--- config.mk ---
export PLATFORM = asap7
export DESIGN_NAME = alu_arbiter
export DESIGN_NICKNAME = d
export VERILOG_FILES = /design/src/rtl/alu_arbiter.sv
export SDC_FILE = /design/constraint.sdc
export NUM_CORES = 1
export LEC_CHECK = 0
export ABC_AREA = 1
export BUFFER_PORTS_ARGS = -buffer_cell BUFx2_ASAP7_75t_R
export CORE_ASPECT_RATIO = 2
export CORE_MARGIN = 2.5
export CORE_UTILIZATION = 52
export CORNER = BC
export DETAILED_ROUTE_END_ITERATION = 6
export PLACE_DENSITY = 0.83
export SYNTH_ARGS = -nofsm -noshare
export SYNTH_HDL_FRONTEND = slang
export SYNTH_SLANG_ARGS = --single-unit
--- constraint.sdc ---
# times in ps, capacitances in fF
create_clock -name clk -period 210 [get_ports clk]
set_clock_uncertainty 20 [all_clocks]
set_input_delay 10.5 -clock clk [delete_from_list [all_inputs] [get_ports clk]]
set_output_delay 10.5 -clock clk [all_outputs]
set_load 2 [all_outputs]
--- src/rtl/alu_arbiter.sv ---
// alu_arbiter
//   Shares one external combinational ALU between two requesters
//   (0 = EX stage, 1 = branch/address-calc). Round-robin grant, registered
//   operand issue to the ALU, registered result/flag capture and the
//   architectural NZVC flag register.
//
// Ports
//   clk, reset              rising-edge clock, synchronous active-high reset
//   req_valid/req_ready     per-requester request handshake (bit i = requester i)
//   req_a/req_b/req_op      operands and ALU control, requester i at [i*W +: W]
//   req_setf                op writes the flag register
//   rsp_valid/rsp_ready     one-hot response handshake back to the owner
//   rsp_result/rsp_flags    registered result and NZVC of the granted op
//   alu_a/alu_b/alu_op      registered operands/control to the shared ALU
//   alu_result/alu_flags    ALU outputs, sampled at the end of EXEC
//   flag_reg                architectural NZVC ([3]N [2]Z [1]V [0]C)
module alu_arbiter #(
    parameter int WIDTH = 64,
    parameter int OPW   = 3
) (
    input  logic               clk,
    input  logic               reset,
    input  logic [1:0]         req_valid,
    output logic [1:0]         req_ready,
    input  logic [2*WIDTH-1:0] req_a,
    input  logic [2*WIDTH-1:0] req_b,
    input  logic [2*OPW-1:0]   req_op,
    input  logic [1:0]         req_setf,
    output logic [1:0]         rsp_valid,
    input  logic [1:0]         rsp_ready,
    output logic [WIDTH-1:0]   rsp_result,
    output logic [3:0]         rsp_flags,
    output logic [WIDTH-1:0]   alu_a,
    output logic [WIDTH-1:0]   alu_b,
    output logic [OPW-1:0]     alu_op,
    input  logic [WIDTH-1:0]   alu_result,
    input  logic [3:0]         alu_flags,
    output logic [3:0]         flag_reg
);

    typedef enum logic [1:0] {
        IDLE = 2'd0,
        EXEC = 2'd1,
        RESP = 2'd2
    } state_t;

    state_t state, state_nxt;
    logic   rr_ptr;     // requester preferred on the next contended grant
    logic   owner;      // requester whose op is in flight
    logic   setf_q;     // in-flight op updates flag_reg
    logic   grant;
    logic   grant_vld;
    logic   accept;

    // Round-robin pick: preferred requester first, otherwise the other one.
    always_comb begin
        grant     = rr_ptr;
        grant_vld = 1'b0;
        if (req_valid[rr_ptr]) begin
            grant     = rr_ptr;
            grant_vld = 1'b1;
        end else if (req_valid[~rr_ptr]) begin
            grant     = ~rr_ptr;
            grant_vld = 1'b1;
        end
    end

    // Ready is suppressed while reset is held so nothing is accepted then.
    assign accept = (state == IDLE) && grant_vld && !reset;

    always_comb begin
        state_nxt = state;
        req_ready = 2'b00;
        rsp_valid = 2'b00;
        case (state)
            IDLE: begin
                if (accept) begin
                    req_ready[grant] = 1'b1;
                    state_nxt        = EXEC;
                end
            end
            EXEC: state_nxt = RESP;
            RESP: begin
                rsp_valid[owner] = 1'b1;
                if (rsp_ready[owner]) state_nxt = IDLE;
            end
            default: state_nxt = IDLE;
        endcase
    end

    always_ff @(posedge clk) begin
        if (reset) state <= IDLE;
        else       state <= state_nxt;
    end

    always_ff @(posedge clk) begin
        if (reset) begin
            rr_ptr     <= 1'b0;
            owner      <= 1'b0;
            setf_q     <= 1'b0;
            alu_a      <= '0;
            alu_b      <= '0;
            alu_op     <= '0;
            rsp_result <= '0;
            rsp_flags  <= '0;
            flag_reg   <= '0;
        end else begin
            if (accept) begin
                alu_a  <= grant ? req_a[2*WIDTH-1:WIDTH] : req_a[WIDTH-1:0];
                alu_b  <= grant ? req_b[2*WIDTH-1:WIDTH] : req_b[WIDTH-1:0];
                alu_op <= grant ? req_op[2*OPW-1:OPW]    : req_op[OPW-1:0];
                setf_q <= req_setf[grant];
                owner  <= grant;
                rr_ptr <= ~grant;
            end
            // ALU output is settled from the registered operands by end of EXEC.
            if (state == EXEC) begin
                rsp_result <= alu_result;
                rsp_flags  <= alu_flags;
                if (setf_q) flag_reg <= alu_flags;
            end
        end
    end

endmodule

* Yosys cells after proc, flatten, opt, wreduce, memory -nomap -nowiden
Index checks and enable logic that the tools add are counted.
Operators by class: div/mod/pow operators 0, shift-type cells 0, bitwise gates (word level) 2, reductions and logical operators 8, $add $sub $neg 0, equality and inequality tests 4, muxes and demuxes 25, $lt $le $gt $ge 6, multiply operators 0
Operators with widths (count):
- $mux 64 | 2
- $mux 1 | 14
- $mux 2 | 5
- $lt 1x2->1 const B | 4
- $pmux 2 s3 | 1
- $logic_and 1x1->1 | 4
- $ne 2x2->1 const B | 2
- $reduce_and 2->1 | 2
- $mux 3 | 1
- $demux 1 s1 | 2
- $eq 2x1->1 const B | 1
- $eq 2x2->1 const B | 1
- $ge 1x1->1 const B | 2
- $logic_not 2->1 | 1
- $not 1->1 | 2
- $logic_not 1->1 | 1
Storage, ports and cells: memory bits (read-only) 0, bits in registers 208, output and inout port bits 207, memory bits (writable) 0, bits in latches 0, memories 0

* Depth between registers and ports, before layout
Gate-level depths: netlist of run 1.
depth in word-level cells 11, mapped depth 9, gate-level depth less buffers 6

* Least setup slack after synthesis of run 1
OpenSTA, ideal clock, no wires.
path type register -> register, from register state[0], to register alu_a[0], required time 176.1 ps, slack 20.2 ps, clock period less this slack 189.8 ps, data arrival time 155.9 ps, path buffers 3, cell stages (with the launch flop) 9, setup time 13.9 ps, cells stage by stage DFFHQNx1 NAND2x1 NOR2x1 BUFx4f INVx5 BUFx6f BUFx3 NAND2x1 AOI21x1
On the way: word-level cells in the longest chain between the ends 3
Ends and longest elaborated chain:
- start, declared | RTL line 47 | state_t state, state_nxt;
- start signal, assigned | RTL line 93 | else state <= state_nxt;
- $logic_not 2->1 | RTL line 69 | assign accept = (state == IDLE) && grant_vld && !reset;
- $logic_and 1x1->1 (2 in series) | RTL line 69
- end signal, assigned | RTL line 109 | alu_a <= grant ? req_a[2*WIDTH-1:WIDTH] : req_a[WIDTH-1:0];
- end, declared | RTL line 33 | output logic [WIDTH-1:0] alu_a,
No other way between the ends. A chain may end at the register's enable or synchronous reset.

* Final worst setup path of run 1
from register state[0], to register rsp_result[30]
On the way: word-level cells in the longest chain between the ends 1
Ends and longest elaborated chain:
- $eq 2x1->1 | RTL line 117 | if (state == EXEC) begin
- end signal, assigned | RTL line 118 | rsp_result <= alu_result;
- end, declared | RTL line 31 | output logic [WIDTH-1:0] rsp_result,
No other way between the ends.

==> reports/metrics.csv, run 1 <==
stage;metric;value;unit
status;outcome;finished, violations left;
status;failing checks;hold timing, slew limit, setup timing;
worst_setup_path;worst-path maximum fanout;65;
pwr;Peak VDD IR;0.00822;V
clock_tree;clock transition at the registers of the reported paths;20;ps
place;post-detail-place hpwl;4810;um
finish;final-layout fill cell count;790;
drt;vias per std cell;7.05;
timing;Hold Fails Final Rpt;96;
worst_setup_path;CP Launch Type;flop;
finish;Final Core Density;0.909;
worst_setup_path;CP delay by family, top;buffers and inverters;
worst_setup_path;CP max stage delay;45;ps
place;placed insts;2338;
worst_setup_path;critical path class;flop to flop;
drt;Vias;24200;
synthesis;Compound-Gate Fraction of Synth Area;0.328;
clock_tree;htree depth;1;
synthesis;post-synth top area cell;DFFHQNx1;
worst_setup_path;worst path required time;251;ps
timing;Setup WS post-layout;-41.5;ps
synthesis;top cells by area, synth;DFFHQNx1 (32%), AOI21x1 (17%), NOR3x1 (11%), INVx1 (11%), OAI21x1 (8.4%);
clock_tree;Sink Count;208;
pwr;LEAKAGE;194;nW
synthesis;Mapped Area;187;sq um
synthesis;Adder-Cell Fraction of Synth Area;0;
synthesis;Syn Inst Count;1639;
timing;max-slew violation count;23;
synthesis;post-synthesis simple-gate area fraction;0.182;
drt;M4 routed WL;2050;um
die;Initial Util;0.530;
timing;RSZ-0062 raised after global routing;yes;
synthesis;synth unique cells;20;
synthesis;most frequent cells after synthesis;INVx1 (482), AOI21x1 (267), DFFHQNx1 (208);
finish;Final Net Count;3562;
finish;ant diodes;0;
worst_hold_path;start point of the worst hold path;req_a[3];
timing;Final Hold Slack;-41.3;ps
synthesis;register area share after synthesis;0.324;
global_route;GRT Resource Usage Total;0.147;
global_route;global-route wire length before repair;10800;um
die;io pins;545;
drt;Detail Route Antenna Nets;0;
synthesis;Post-synth top flop;DFFHQNx1;
drt;DR WL/cell;2.98;um
place;I/O Buffers;544;
finish;top flop regs;alu_a (64), alu_b (64), rsp_result (64);
worst_setup_path;Worst Path Buf+Inv;4;
die;floorplan die width;18.4;um
synthesis;count leader, synth;INVx1;
pwr;power per cell area;15800;nW/um^2
synthesis;largest family of logic cells by synthesized area;compound AO/OA/AOI/OAI gates;
worst_setup_path;crit end category;flop;
die;die area;586;sq um
global_route;grt total ovfl;0;
worst_setup_path;R2R depth;6;
worst_setup_path;Worst R2R End;rsp_result[30]$_SDFFE_PP0P_;
worst_hold_path;Hold Path Sink;alu_a[3]$_SDFFE_PP0P_;
timing;Max Fclk;3980;MHz
timing;Slew headroom;-0.0927;
synthesis;Yosys top cell area share;0.324;
worst_setup_path;arrival time worst endpoint;292;ps
finish;Layout Cells excl Fill;3426;
timing;Final Setup Violations;183;
synthesis;yosys warns;1;
die;Core Footprint;353;sq um
drt;# DRC;0;
finish;Sequential Area;60.7;sq um
drt;DR WL M3;4780;um
worst_hold_path;hold path depth;5;
worst_setup_path;worst r2r src;state[0]$_SDFFE_PP0P_;
synthesis;Synth async-reset ratio;0;
global_route;largest net degree at the start of global routing;135;
finish;share of cells above drive strength 1;0.577;
clock_tree;latest clock arrival within the worst-skew pair;63;ps
clock_tree;clk root buf;BUFx8;
worst_setup_path;Crit-path slowest cell;DFFHQNx1;
synthesis;Synth Register Bits;208;
timing;Final min period;251;ps
synthesis;syn_area_per_cell;0.114;sq um
synthesis;xor and xnor area share after synthesis;0;
drt;routed length on M2;2730;um
worst_hold_path;worst hold path class;primary input to flop;
global_route;vias in the first global route;18200;
place;placed instance area;233;sq um
timing;final worst-path cycle share;1.20;
finish;footprint of the multi-input gates;95.8;sq um
finish;Finished Cell Area;321;sq um
worst_setup_path;crit path cell chain;BUFx3 -> NOR2x1 -> INVx1 -> BUFx24 -> OA21x2 -> BUFx2;
die;Die Y;31.8;um
drt;Post-Route WL;10200;um
synthesis;syn_nets;1977;
clock_tree;CTS Buf Count;12;
clock_tree;CTS tree;done;
finish;Layout area overhead;71.4;%
run;MaxCap Viol Count;0;
place;Placer Congestion;0.578;
clock_tree;clock buffer depth;3;
timing;Least-Margin Pin Slew;350;ps
die;Site Rows;98;
drt;DRT Pass-1 Iters;4;
worst_setup_path;Reg2Reg Setup Slack;-41;ps
drt;Starting DRT DRC Count;342;
## tightest hold or removal path: cells and delay by family
family,cells,cell delay (ps)
AOI/OAI and AO/OA,2,16
buffers and inverters,2,17
and+or+nand+nor,1,11
## cell usage in the layout (no fill, tap or decap)
cell type and instances:
AND2x2 1, AND3x1 3, AO21x1 1, AOI21x1 267, AOI22x1 1, BUFx10 2, BUFx12 2, BUFx12f 19
BUFx16f 10, BUFx2 1589, BUFx24 4, BUFx3 37, BUFx4 1, BUFx4f 8, BUFx5 1, BUFx6f 37
BUFx8 3, CKINVDCx8 1, DFFHQNx1 208, INVx1 480, INVx2 2, INVx4 1, INVx5 1, INVx6 1
NAND2x1 138, NAND2x2 1, NOR2x1 1, NOR2x2 4, NOR3x1 132, OA211x2 4, OA21x2 136, OAI21x1 134
## per-layer routing
layer,share of wire,track usage,vias to the layer above
M7,0.0015,0,-
M6,0.00039,0,6
M5,0.062,0.0461,12
M4,0.20,0.108,519
M3,0.47,0.290,3378
M2,0.27,0.276,12100
M1,-,-,8166
## where the power goes
part / switching, mW / internal, mW / total (mW)
Clock: 0.579 / 0.719 / 1.30
Sequential: 0.0528 / 1.67 / 1.73
Combinational: 1.06 / 0.994 / 2.05
## cells by family after synthesis
kind of cell | after synthesis
buffers and inverters | 608
AOI/OAI and AO/OA | 543
and+or+nand+nor | 280
DFF | 208
## through the flow
step                setup slack, ps  setup TNS, ps  power (mW)
finish                        -41.5          -2824        5.08
detailed placement             11.3              0        3.14
global route                  -20.9          -1820        5.12
global placement               12.7              0        3.13
CTS                           -13.1          -1074        4.61
floorplan                      20.2              0        2.73
## worst max path at each step
stage                               start                          end  slack [ps]  cells past startpoint
global placement             req_valid[1]        alu_b[8]$_SDFFE_PP0P_          13                      8
finish              state[0]$_SDFFE_PP0P_  rsp_result[30]$_SDFFE_PP0P_         -41                      6
detailed placement           req_valid[1]       alu_a[48]$_SDFFE_PP0P_          11                      8
global route        state[0]$_SDFFE_PP0P_  rsp_result[50]$_SDFFE_PP0P_         -21                      6
CTS                 state[0]$_SDFFE_PP0P_                 req_ready[0]         -13                      6
floorplan           state[0]$_SDFFE_PP0P_        alu_a[0]$_SDFFE_PP0P_          20                      8
## timing repair
| action | CTS | global route |
|---|---|---|
| pin swaps | 2 | 1 |
| gates cloned | 1 | 6 |
| hold endpoints to repair | 207 | 207 |
| hold buffers | 476 | 572 |
| gates resized for setup | 20 | 49 |
| endpoints found under the setup margin | 2 | 131 |
| setup buffers | 8 | 5 |
## final cells by class
cell class / instances / area share
clock buffer: 19 / 0.0165
timing repair buffer: 1694 / 0.410
multi-input combinational: 823 / 0.298
timing repair inverter: 1 / 0.000273
sequential: 208 / 0.189
inverter: 484 / 0.0665
tap: 196 / 0.0178
clock inverter: 1 / 0.00100
Note: power is estimated with default switching activity, not from simulation.
==> run 2: changes to the inputs <==
--- a/config.mk
+++ b/config.mk
@@ -8,7 +8,7 @@
 export ABC_AREA = 1
 export BUFFER_PORTS_ARGS = -buffer_cell BUFx2_ASAP7_75t_R
 export CORE_ASPECT_RATIO = 2
-export CORE_MARGIN = 2.5
+export CORE_MARGIN = 1.2
 export CORE_UTILIZATION = 52
 export CORNER = BC
 export DETAILED_ROUTE_END_ITERATION = 6
==> run 2 against run 1 <==
The run ends with hold timing, setup timing unresolved. Worst hold slack better by 2.1 ps. Sequential power hardly changed. Clock-buffer cell count decreased by 2. Maximum frequency grew 9.1%. Setup slack improved by 21 ps. Clock power down 8%. Largest cell class unchanged.
==> reports/metrics.csv, run 2 (synthesized netlist as in run 1, its figures left out) <==
stage;metric;value;unit;change
status;outcome;finished, violations left;;
status;failing checks;hold timing, setup timing;;
finish;most frequent cells in the layout;BUFx2 (1,594), INVx1 (480), AOI21x1 (267);;
die;die area;462;sq um;-21%
die;Die Y;29.2;um;-8.2%
die;Core Footprint;353;sq um;unchanged
timing;Final Setup Violations;122;;-33%
finish;Final Core Density;0.923;;+0.0140
worst_setup_path;crit end category;flop;;
worst_setup_path;worst path required time;239;ps;-12 ps
drt;DR WL/cell;2.82;um;-5.3%
worst_setup_path;worst-path maximum fanout;23;;-65%
worst_setup_path;CP Launch Type;flop;;
finish;Final Net Count;3590;;+0.79%
worst_setup_path;CP delay by family, top;buffers and inverters;;
global_route;grt total ovfl;0;;unchanged
finish;Layout Cells excl Fill;3454;;+0.82%
drt;# DRC;0;;unchanged
die;io pins;545;;unchanged
die;Initial Util;0.530;;unchanged
timing;Max Fclk;4340;MHz;+9.1%
drt;Post-Route WL;9750;um;-4.6%
clock_tree;clk root buf;BUFx8;;
finish;commonest non-fill, non-tap cell in the layout;BUFx2;;
timing;final worst-path cycle share;1.10;;-0.0994
clock_tree;htree depth;1;;unchanged
worst_setup_path;critical path class;flop to flop;;
worst_setup_path;Worst Path Buf+Inv;4;;unchanged
clock_tree;CTS Buf Count;12;;unchanged
clock_tree;Sink Count;208;;unchanged
finish;share of cells above drive strength 1;0.582;;+0.00425
drt;Detail Route Antenna Nets;0;;unchanged
timing;Setup WS post-layout;-20.6;ps;+20.9 ps
clock_tree;clock transition at the registers of the reported paths;21;ps;about the same
pwr;LEAKAGE;200;nW;+2.7%
run;MaxCap Viol Count;0;;unchanged
worst_setup_path;arrival time worst endpoint;260;ps;-33 ps
global_route;global-route wire length before repair;10300;um;-5.3%
pwr;Internal Power;3.32;mW;-1.8%
place;Placer Congestion;0.580;;+0.50%
global_route;vias in the first global route;18500;;+2.0%
finish;ant diodes;0;;unchanged
worst_hold_path;worst hold path class;primary input to flop;;
drt;Starting DRT DRC Count;457;;+34%
place;placed insts;2339;;+0.043%
pwr;fraction of power spent switching nets;0.341;;+0.00781
clock_tree;CTS tree;done;;
drt;DRT Pass-1 Iters;4;;unchanged
place;I/O Buffers;544;;unchanged
pwr;Sequential Power Share;0.343;;+0.003
timing;max-slew violation count;0;;-100%
place;post-detail-place hpwl;4170;um;-13%
worst_setup_path;most used cell, CP;AOI21x1;;
finish;Layout area overhead;74.1;%;
global_route;largest net degree at the start of global routing;51;;-62%
timing;Slew headroom;0.471;;+0.564
drt;DR WL M3;4760;um;-0.48%
clock_tree;latest clock arrival within the worst-skew pair;64;ps;about the same
pwr;Sw Pwr;1.72;mW;+1.7%
finish;final-layout fill cell count;753;;-4.7%
drt;Vias;24300;;+0.74%
pwr;Peak VDD IR;0.00872;V;+6.1%
die;Site Rows;98;;unchanged
timing;RSZ-0062 raised after global routing;yes;;
pwr;combinational fraction of design power;0.422;;+0.018
global_route;GRT Resource Usage Total;0.174;;+0.0274
worst_setup_path;CP max stage delay;45;ps;about the same
drt;vias per std cell;7.05;;about the same
worst_setup_path;crit path cell chain;BUFx3 -> AOI21x1 -> BUFx6f -> BUFx24 -> NOR3x1 -> BUFx2 -> OAI21x1 -> AOI21x1;;
timing;Final Hold Slack;-39.1;ps;+2.12 ps
pwr;Clock power frac;0.235;;-0.021
pwr;power per cell area;15500;nW/um^2;-2.2%
timing;Least-Margin Pin Slew;169;ps;-180 ps
drt;routed length on M2;2510;um;-8.1%
drt;M4 routed WL;1710;um;-17%
timing;Final min period;231;ps;-20.9 ps
drt;Highest Signal Layer;M7;;
die;floorplan die width;15.8;um;-14%
timing;Hold Fails Final Rpt;111;;+16%
clock_tree;clock buffer depth;3;;unchanged
finish;top flop regs;alu_a (64), alu_b (64), rsp_result (64);;
worst_setup_path;Crit-path slowest cell;DFFHQNx1;;
## run 2: power by group through the flow
stage          clock, mW  sequential (mW)  combinational [mW]
2_1_floorplan          0             1.76               0.966
3_3_place_gp           0             1.76                1.37
3_5_place_dp           0             1.77                1.38
4_1_cts             1.16             1.72                1.64
5_1_grt             1.20             1.73                2.16
6_report            1.19             1.73                2.13
## run 2: cell type report
class	instances	area, sq um	area share
Multi-Input combinational cell	823	96.2	0.295
Timing Repair inverter	1	0.102	0.000313
Timing Repair Buffer	1722	137	0.419
Clock inverter	3	0.714	0.00219
Sequential cell	208	60.7	0.186
Tap cell	196	5.72	0.0175
Inverter	484	21.4	0.0657
Clock buffer	17	4.43	0.0136
## run 2: final timing paths
kind	from	to	slack (ps)	cells past startpoint
worst max register to register	rr_ptr$_SDFFE_PP0P_	alu_b[42]$_SDFFE_PP0P_	-21	8
worst max-delay path	rr_ptr$_SDFFE_PP0P_	alu_b[42]$_SDFFE_PP0P_	-21	8
worst min-delay path	req_a[3]	alu_a[3]$_SDFFE_PP0P_	-39	5
worst min register to register	alu_b[2]$_SDFFE_PP0P_	alu_b[2]$_SDFFE_PP0P_	30	3
## run 2: what timing repair did
action	4_1_cts	5_1_grt
gates cloned	3	11
setup endpoints to repair	2	120
setup buffers	11	19
endpoints found under the hold margin	207	207
gates resized for setup	17	75
hold buffers	475	576
pin swaps	3	37
## run 2: worst register-to-register path: stages, from the launching register on
cell and delay [ps]:
DFFHQNx1 45, BUFx3 17, AOI21x1 10, BUFx6f 20
BUFx24 23, NOR3x1 43, BUFx2 18, OAI21x1 9
AOI21x1 11
## run 2: metrics by stage
step                      TNS (ps)  power (mW)  setup slack (ps)  cell area, sq um
after floorplan                  0        2.73              20.2               187
after global placement           0        3.13              10.2               234
after detailed placement         0        3.14              9.59               234
after CTS                    -46.7        4.52             -12.6               276
after global routing          -817        5.09             -24.4               326
final                         -641        5.04             -20.6               326
## run 2: layer usage
layer | global-route usage | vias up
M6 | 0 | 4
M4 | 0.0858 | 607
M5 | 0.0527 | 8
M2 | 0.329 | 12200
M3 | 0.378 | 3295
M7 | 0 | -
M1 | - | 8219
==> run 3: changes to the inputs <==
==> config.mk (replaced) <==
export PLATFORM = asap7
export DESIGN_NAME = alu_arbiter
export DESIGN_NICKNAME = d
export VERILOG_FILES = /design/src/rtl/alu_arbiter.sv
export SDC_FILE = /design/constraint.sdc
export NUM_CORES = 1
export LEC_CHECK = 0
export BUFFER_PORTS_ARGS = -buffer_cell BUFx2_ASAP7_75t_R
export CORE_ASPECT_RATIO = 2
export CORE_MARGIN = 1.2
export CORE_UTILIZATION = 48
export CORNER = BC
export DETAILED_ROUTE_END_ITERATION = 6
export PLACE_DENSITY = 0.82
export SYNTH_ARGS = -nofsm -noshare
export SYNTH_HDL_FRONTEND = slang
export SYNTH_SLANG_ARGS = --single-unit
==> run 3 against run 2 <==
Clock power shrank 12%. Critical endpoint is now alu_a[0]$_SDFFE_PP0P_. Total power shrank 7.8%. Sequential share of layout area grew 5.2 points. Wire length fell by 27%. Setup slack hardly changed. Cell area fell by 22%. Flip-flop and latch count did not move. Utilization shrank 6.3 points. The run still ends with hold timing, setup timing unresolved.
==> reports/metrics.csv, run 3 <==
stage;metric;value;unit;change
worst_setup_path;critical path class;flop to flop;;
clock_tree;clk root buf;BUFx8;;
die;floorplan die width;14.7;um;-7.1%
worst_hold_path;hold path depth;3;;-2
die;io pins;545;;unchanged
clock_tree;latest clock arrival within the worst-skew pair;60;ps;-4 ps
synthesis;top cells by area, synth;DFFHQNx1 (42%), OA21x2 (19%), AO21x1 (12%), AND2x2 (8.1%), INVx1 (6.4%);;
clock_tree;Sink Count;208;;unchanged
synthesis;syn_nets;1551;;-22%
finish;footprint of the multi-input gates;66.7;sq um;-31%
drt;Detail Route Antenna Nets;0;;unchanged
synthesis;syn_area_per_cell;0.120;sq um;+4.7%
finish;Final Net Count;2895;;-19%
run;MaxCap Viol Count;0;;unchanged
place;placed instance area;186;sq um;-20%
place;post-detail-place hpwl;3470;um;-17%
timing;Max Fclk;4340;MHz;about the same
synthesis;synth unique cells;20;;unchanged
status;outcome;finished, violations left;;
synthesis;Yosys top cell area share;0.418;;+0.0941
place;Placer Congestion;0.580;;about the same
place;placed insts;1872;;-20%
pwr;Sw Pwr;1.39;mW;-19%
timing;RSZ-0062 raised after global routing;yes;;
worst_setup_path;R2R depth;8;;unchanged
finish;share of cells above drive strength 1;0.753;;+0.172
timing;Final min period;231;ps;+0.0374 ps
synthesis;Synth async-reset ratio;0;;unchanged
global_route;vias in the first global route;14400;;-22%
timing;Final Setup Violations;147;;+20%
finish;Final Core Density;0.860;;-0.0628
synthesis;post-synth top area cell;DFFHQNx1;;
worst_setup_path;Reg2Reg Setup Slack;-21;ps;about the same
finish;Layout area overhead;75.9;%;
place;pre-CTS setup slack;4.02;ps;-5.58 ps
drt;DRT Pass-1 Iters;5;;+1
timing;Slew headroom;0.574;;+0.103
drt;Post-Route WL;7140;um;-27%
clock_tree;htree depth;1;;unchanged
drt;# DRC;0;;unchanged
global_route;global-route wire length before repair;7820;um;-24%
finish;Finished Cell Area;255;sq um;-22%
pwr;power per cell area;18200;nW/um^2;+18%
timing;Final Hold Slack;-44.3;ps;-5.12 ps
synthesis;most frequent cells after synthesis;OA21x2 (264), INVx1 (213), DFFHQNx1 (208);;
global_route;GRT Resource Usage Total;0.154;;-0.0202
finish;ant diodes;0;;unchanged
worst_setup_path;Worst R2R End;alu_a[0]$_SDFFE_PP0P_;;
drt;DR WL/cell;2.61;um;-7.7%
die;Core Footprint;297;sq um;-16%
worst_hold_path;worst hold path class;primary input to flop;;
pwr;fraction of power spent switching nets;0.299;;-0.0417
drt;Vias;19000;;-22%
pwr;LEAKAGE;163;nW;-18%
worst_setup_path;worst r2r src;state[1]$_SDFFE_PP0P_;;
clock_tree;clock buffer depth;3;;unchanged
worst_setup_path;worst-path maximum fanout;20;;-13%
timing;Hold Fails Final Rpt;163;;+47%
worst_setup_path;worst path required time;240;ps;about the same
timing;Least-Margin Pin Slew;136;ps;-32.9 ps
drt;Starting DRT DRC Count;464;;+1.5%
place;I/O Buffers;544;;unchanged
die;Initial Util;0.489;;-0.0412
pwr;Clock power frac;0.225;;-0.010
synthesis;Mapped Area;145;sq um;-22%
worst_hold_path;start point of the worst hold path;req_b[68];;
finish;Layout Cells excl Fill;2741;;-21%
pwr;Internal Power;3.26;mW;-2.0%
worst_setup_path;CP Launch Type;flop;;
finish;top flop regs;alu_a (64), alu_b (64), rsp_result (64);;
clock_tree;CTS tree;done;;
die;die area;396;sq um;-14%
drt;vias per std cell;6.94;;-1.5%
clock_tree;clock transition at the registers of the reported paths;22;ps;about the same
pwr;Peak VDD IR;0.00990;V;+13%
finish;Sequential Area;60.7;sq um;about the same
timing;Setup WS post-layout;-20.7;ps;-0.0374 ps
clock_tree;CTS Buf Count;11;;-1
drt;M4 routed WL;1320;um;-23%
global_route;largest net degree at the start of global routing;65;;+27%
die;Site Rows;90;;-8.2%
pwr;Sequential Power Share;0.382;;+0.039
timing;final worst-path cycle share;1.10;;about the same
synthesis;Synth Register Bits;208;;unchanged
global_route;grt total ovfl;0;;unchanged
finish;most frequent cells in the layout;BUFx2 (1,383), OA21x2 (264), INVx1 (212);;
synthesis;yosys warns;1;;unchanged
status;failing checks;hold timing, setup timing;;
timing;max-slew violation count;0;;unchanged
pwr;combinational fraction of design power;0.393;;-0.029
synthesis;count leader, synth;OA21x2;;
drt;Highest Signal Layer;M7;;
worst_hold_path;Hold Path Sink;alu_b[4]$_SDFFE_PP0P_;;
synthesis;register area share after synthesis;0.418;;+0.0941
die;Die Y;27.0;um;-7.7%
drt;DR WL M3;3480;um;-27%
worst_setup_path;crit end category;flop;;
finish;final-layout fill cell count;784;;+4.1%
finish;commonest non-fill, non-tap cell in the layout;BUFx2;;
worst_setup_path;arrival time worst endpoint;261;ps;about the same
synthesis;Syn Inst Count;1213;;-26%
drt;routed length on M2;1910;um;-24%
synthesis;Post-synth top flop;DFFHQNx1;;
==> run 3: cells by family after synthesis <==
logic type | after synthesis | share of synthesized area
DFF | 208 | 0.418
AOI/OAI and AO/OA | 540 | 0.368
adders and majority gates | 2 | 0.00181
buffers and inverters | 316 | 0.123
and+or+nand+nor | 147 | 0.0887
==> run 3: worst max-delay path, stage by stage, from the launching register on <==
cell and delay, ps:
DFFHQNx2 45, NAND2x1 10, OR3x2 32, INVx5 8
BUFx6f 13, BUFx10 22, BUFx12f 21, OA21x2 16
OA21x2 17
==> run 3: area by class of cell <==
| type | instances | area share |
|---|---|---|
| clock buffer | 14 | 0.0144 |
| tap | 180 | 0.0206 |
| timing repair buffer | 1433 | 0.426 |
| multi-input combinational | 689 | 0.262 |
| clock inverter | 3 | 0.00217 |
| sequential | 208 | 0.238 |
| inverter | 214 | 0.0370 |
==> run 3: how the worst max path moves through the flow <==
stage	startpoint	endpoint	cells past startpoint
after detailed placement	state[1]$_SDFFE_PP0P_	rsp_result[57]$_SDFFE_PP0P_	4
after global routing	state[1]$_SDFFE_PP0P_	alu_a[0]$_SDFFE_PP0P_	8
after floorplan	state[1]$_SDFFE_PP0P_	alu_a[10]$_SDFFE_PP0P_	9
after CTS	state[1]$_SDFFE_PP0P_	req_ready[1]	6
after global placement	state[1]$_SDFFE_PP0P_	rsp_result[0]$_SDFFE_PP0P_	4
final	state[1]$_SDFFE_PP0P_	alu_a[0]$_SDFFE_PP0P_	8
==> run 3: repair_timing <==
item / in CTS / in global routing
cloned: 1 / 5
setup buffers: 7 / 1
hold endpoints to repair: 208 / 208
endpoints found under the setup margin: 2 / 119
hold buffers: 380 / 458
pin swaps: 4 / 3
resized for setup: 17 / 26
==> run 3: per-layer routing <==
layer  global-route usage  up-vias
M7                      0        -
M3                  0.315     2471
M2                  0.295     9451
M4                 0.0897      436
M6                      0        2
M5                 0.0549       16
M1                      -     6638
==> run 3: power groups by stage <==
stage               logic, mW  registers, mW  clock network (mW)
global placement         1.28           1.81                   0
detailed placement       1.29           1.81                   0
global route             1.87           1.78                1.07
finish                   1.83           1.77                1.05
CTS                      1.49           1.76                1.04
floorplan               0.916           1.81                   0
==> run 3: through the flow <==
stage,hold slack (ps),TNS (ps),power (mW)
floorplan,-14.2,0,2.72
global placement,4.87,0,3.09
detailed placement,5.32,0,3.10
CTS,-46.4,-644,4.29
global route,-45.5,-1851,4.71
finish,-44.3,-1608,4.65
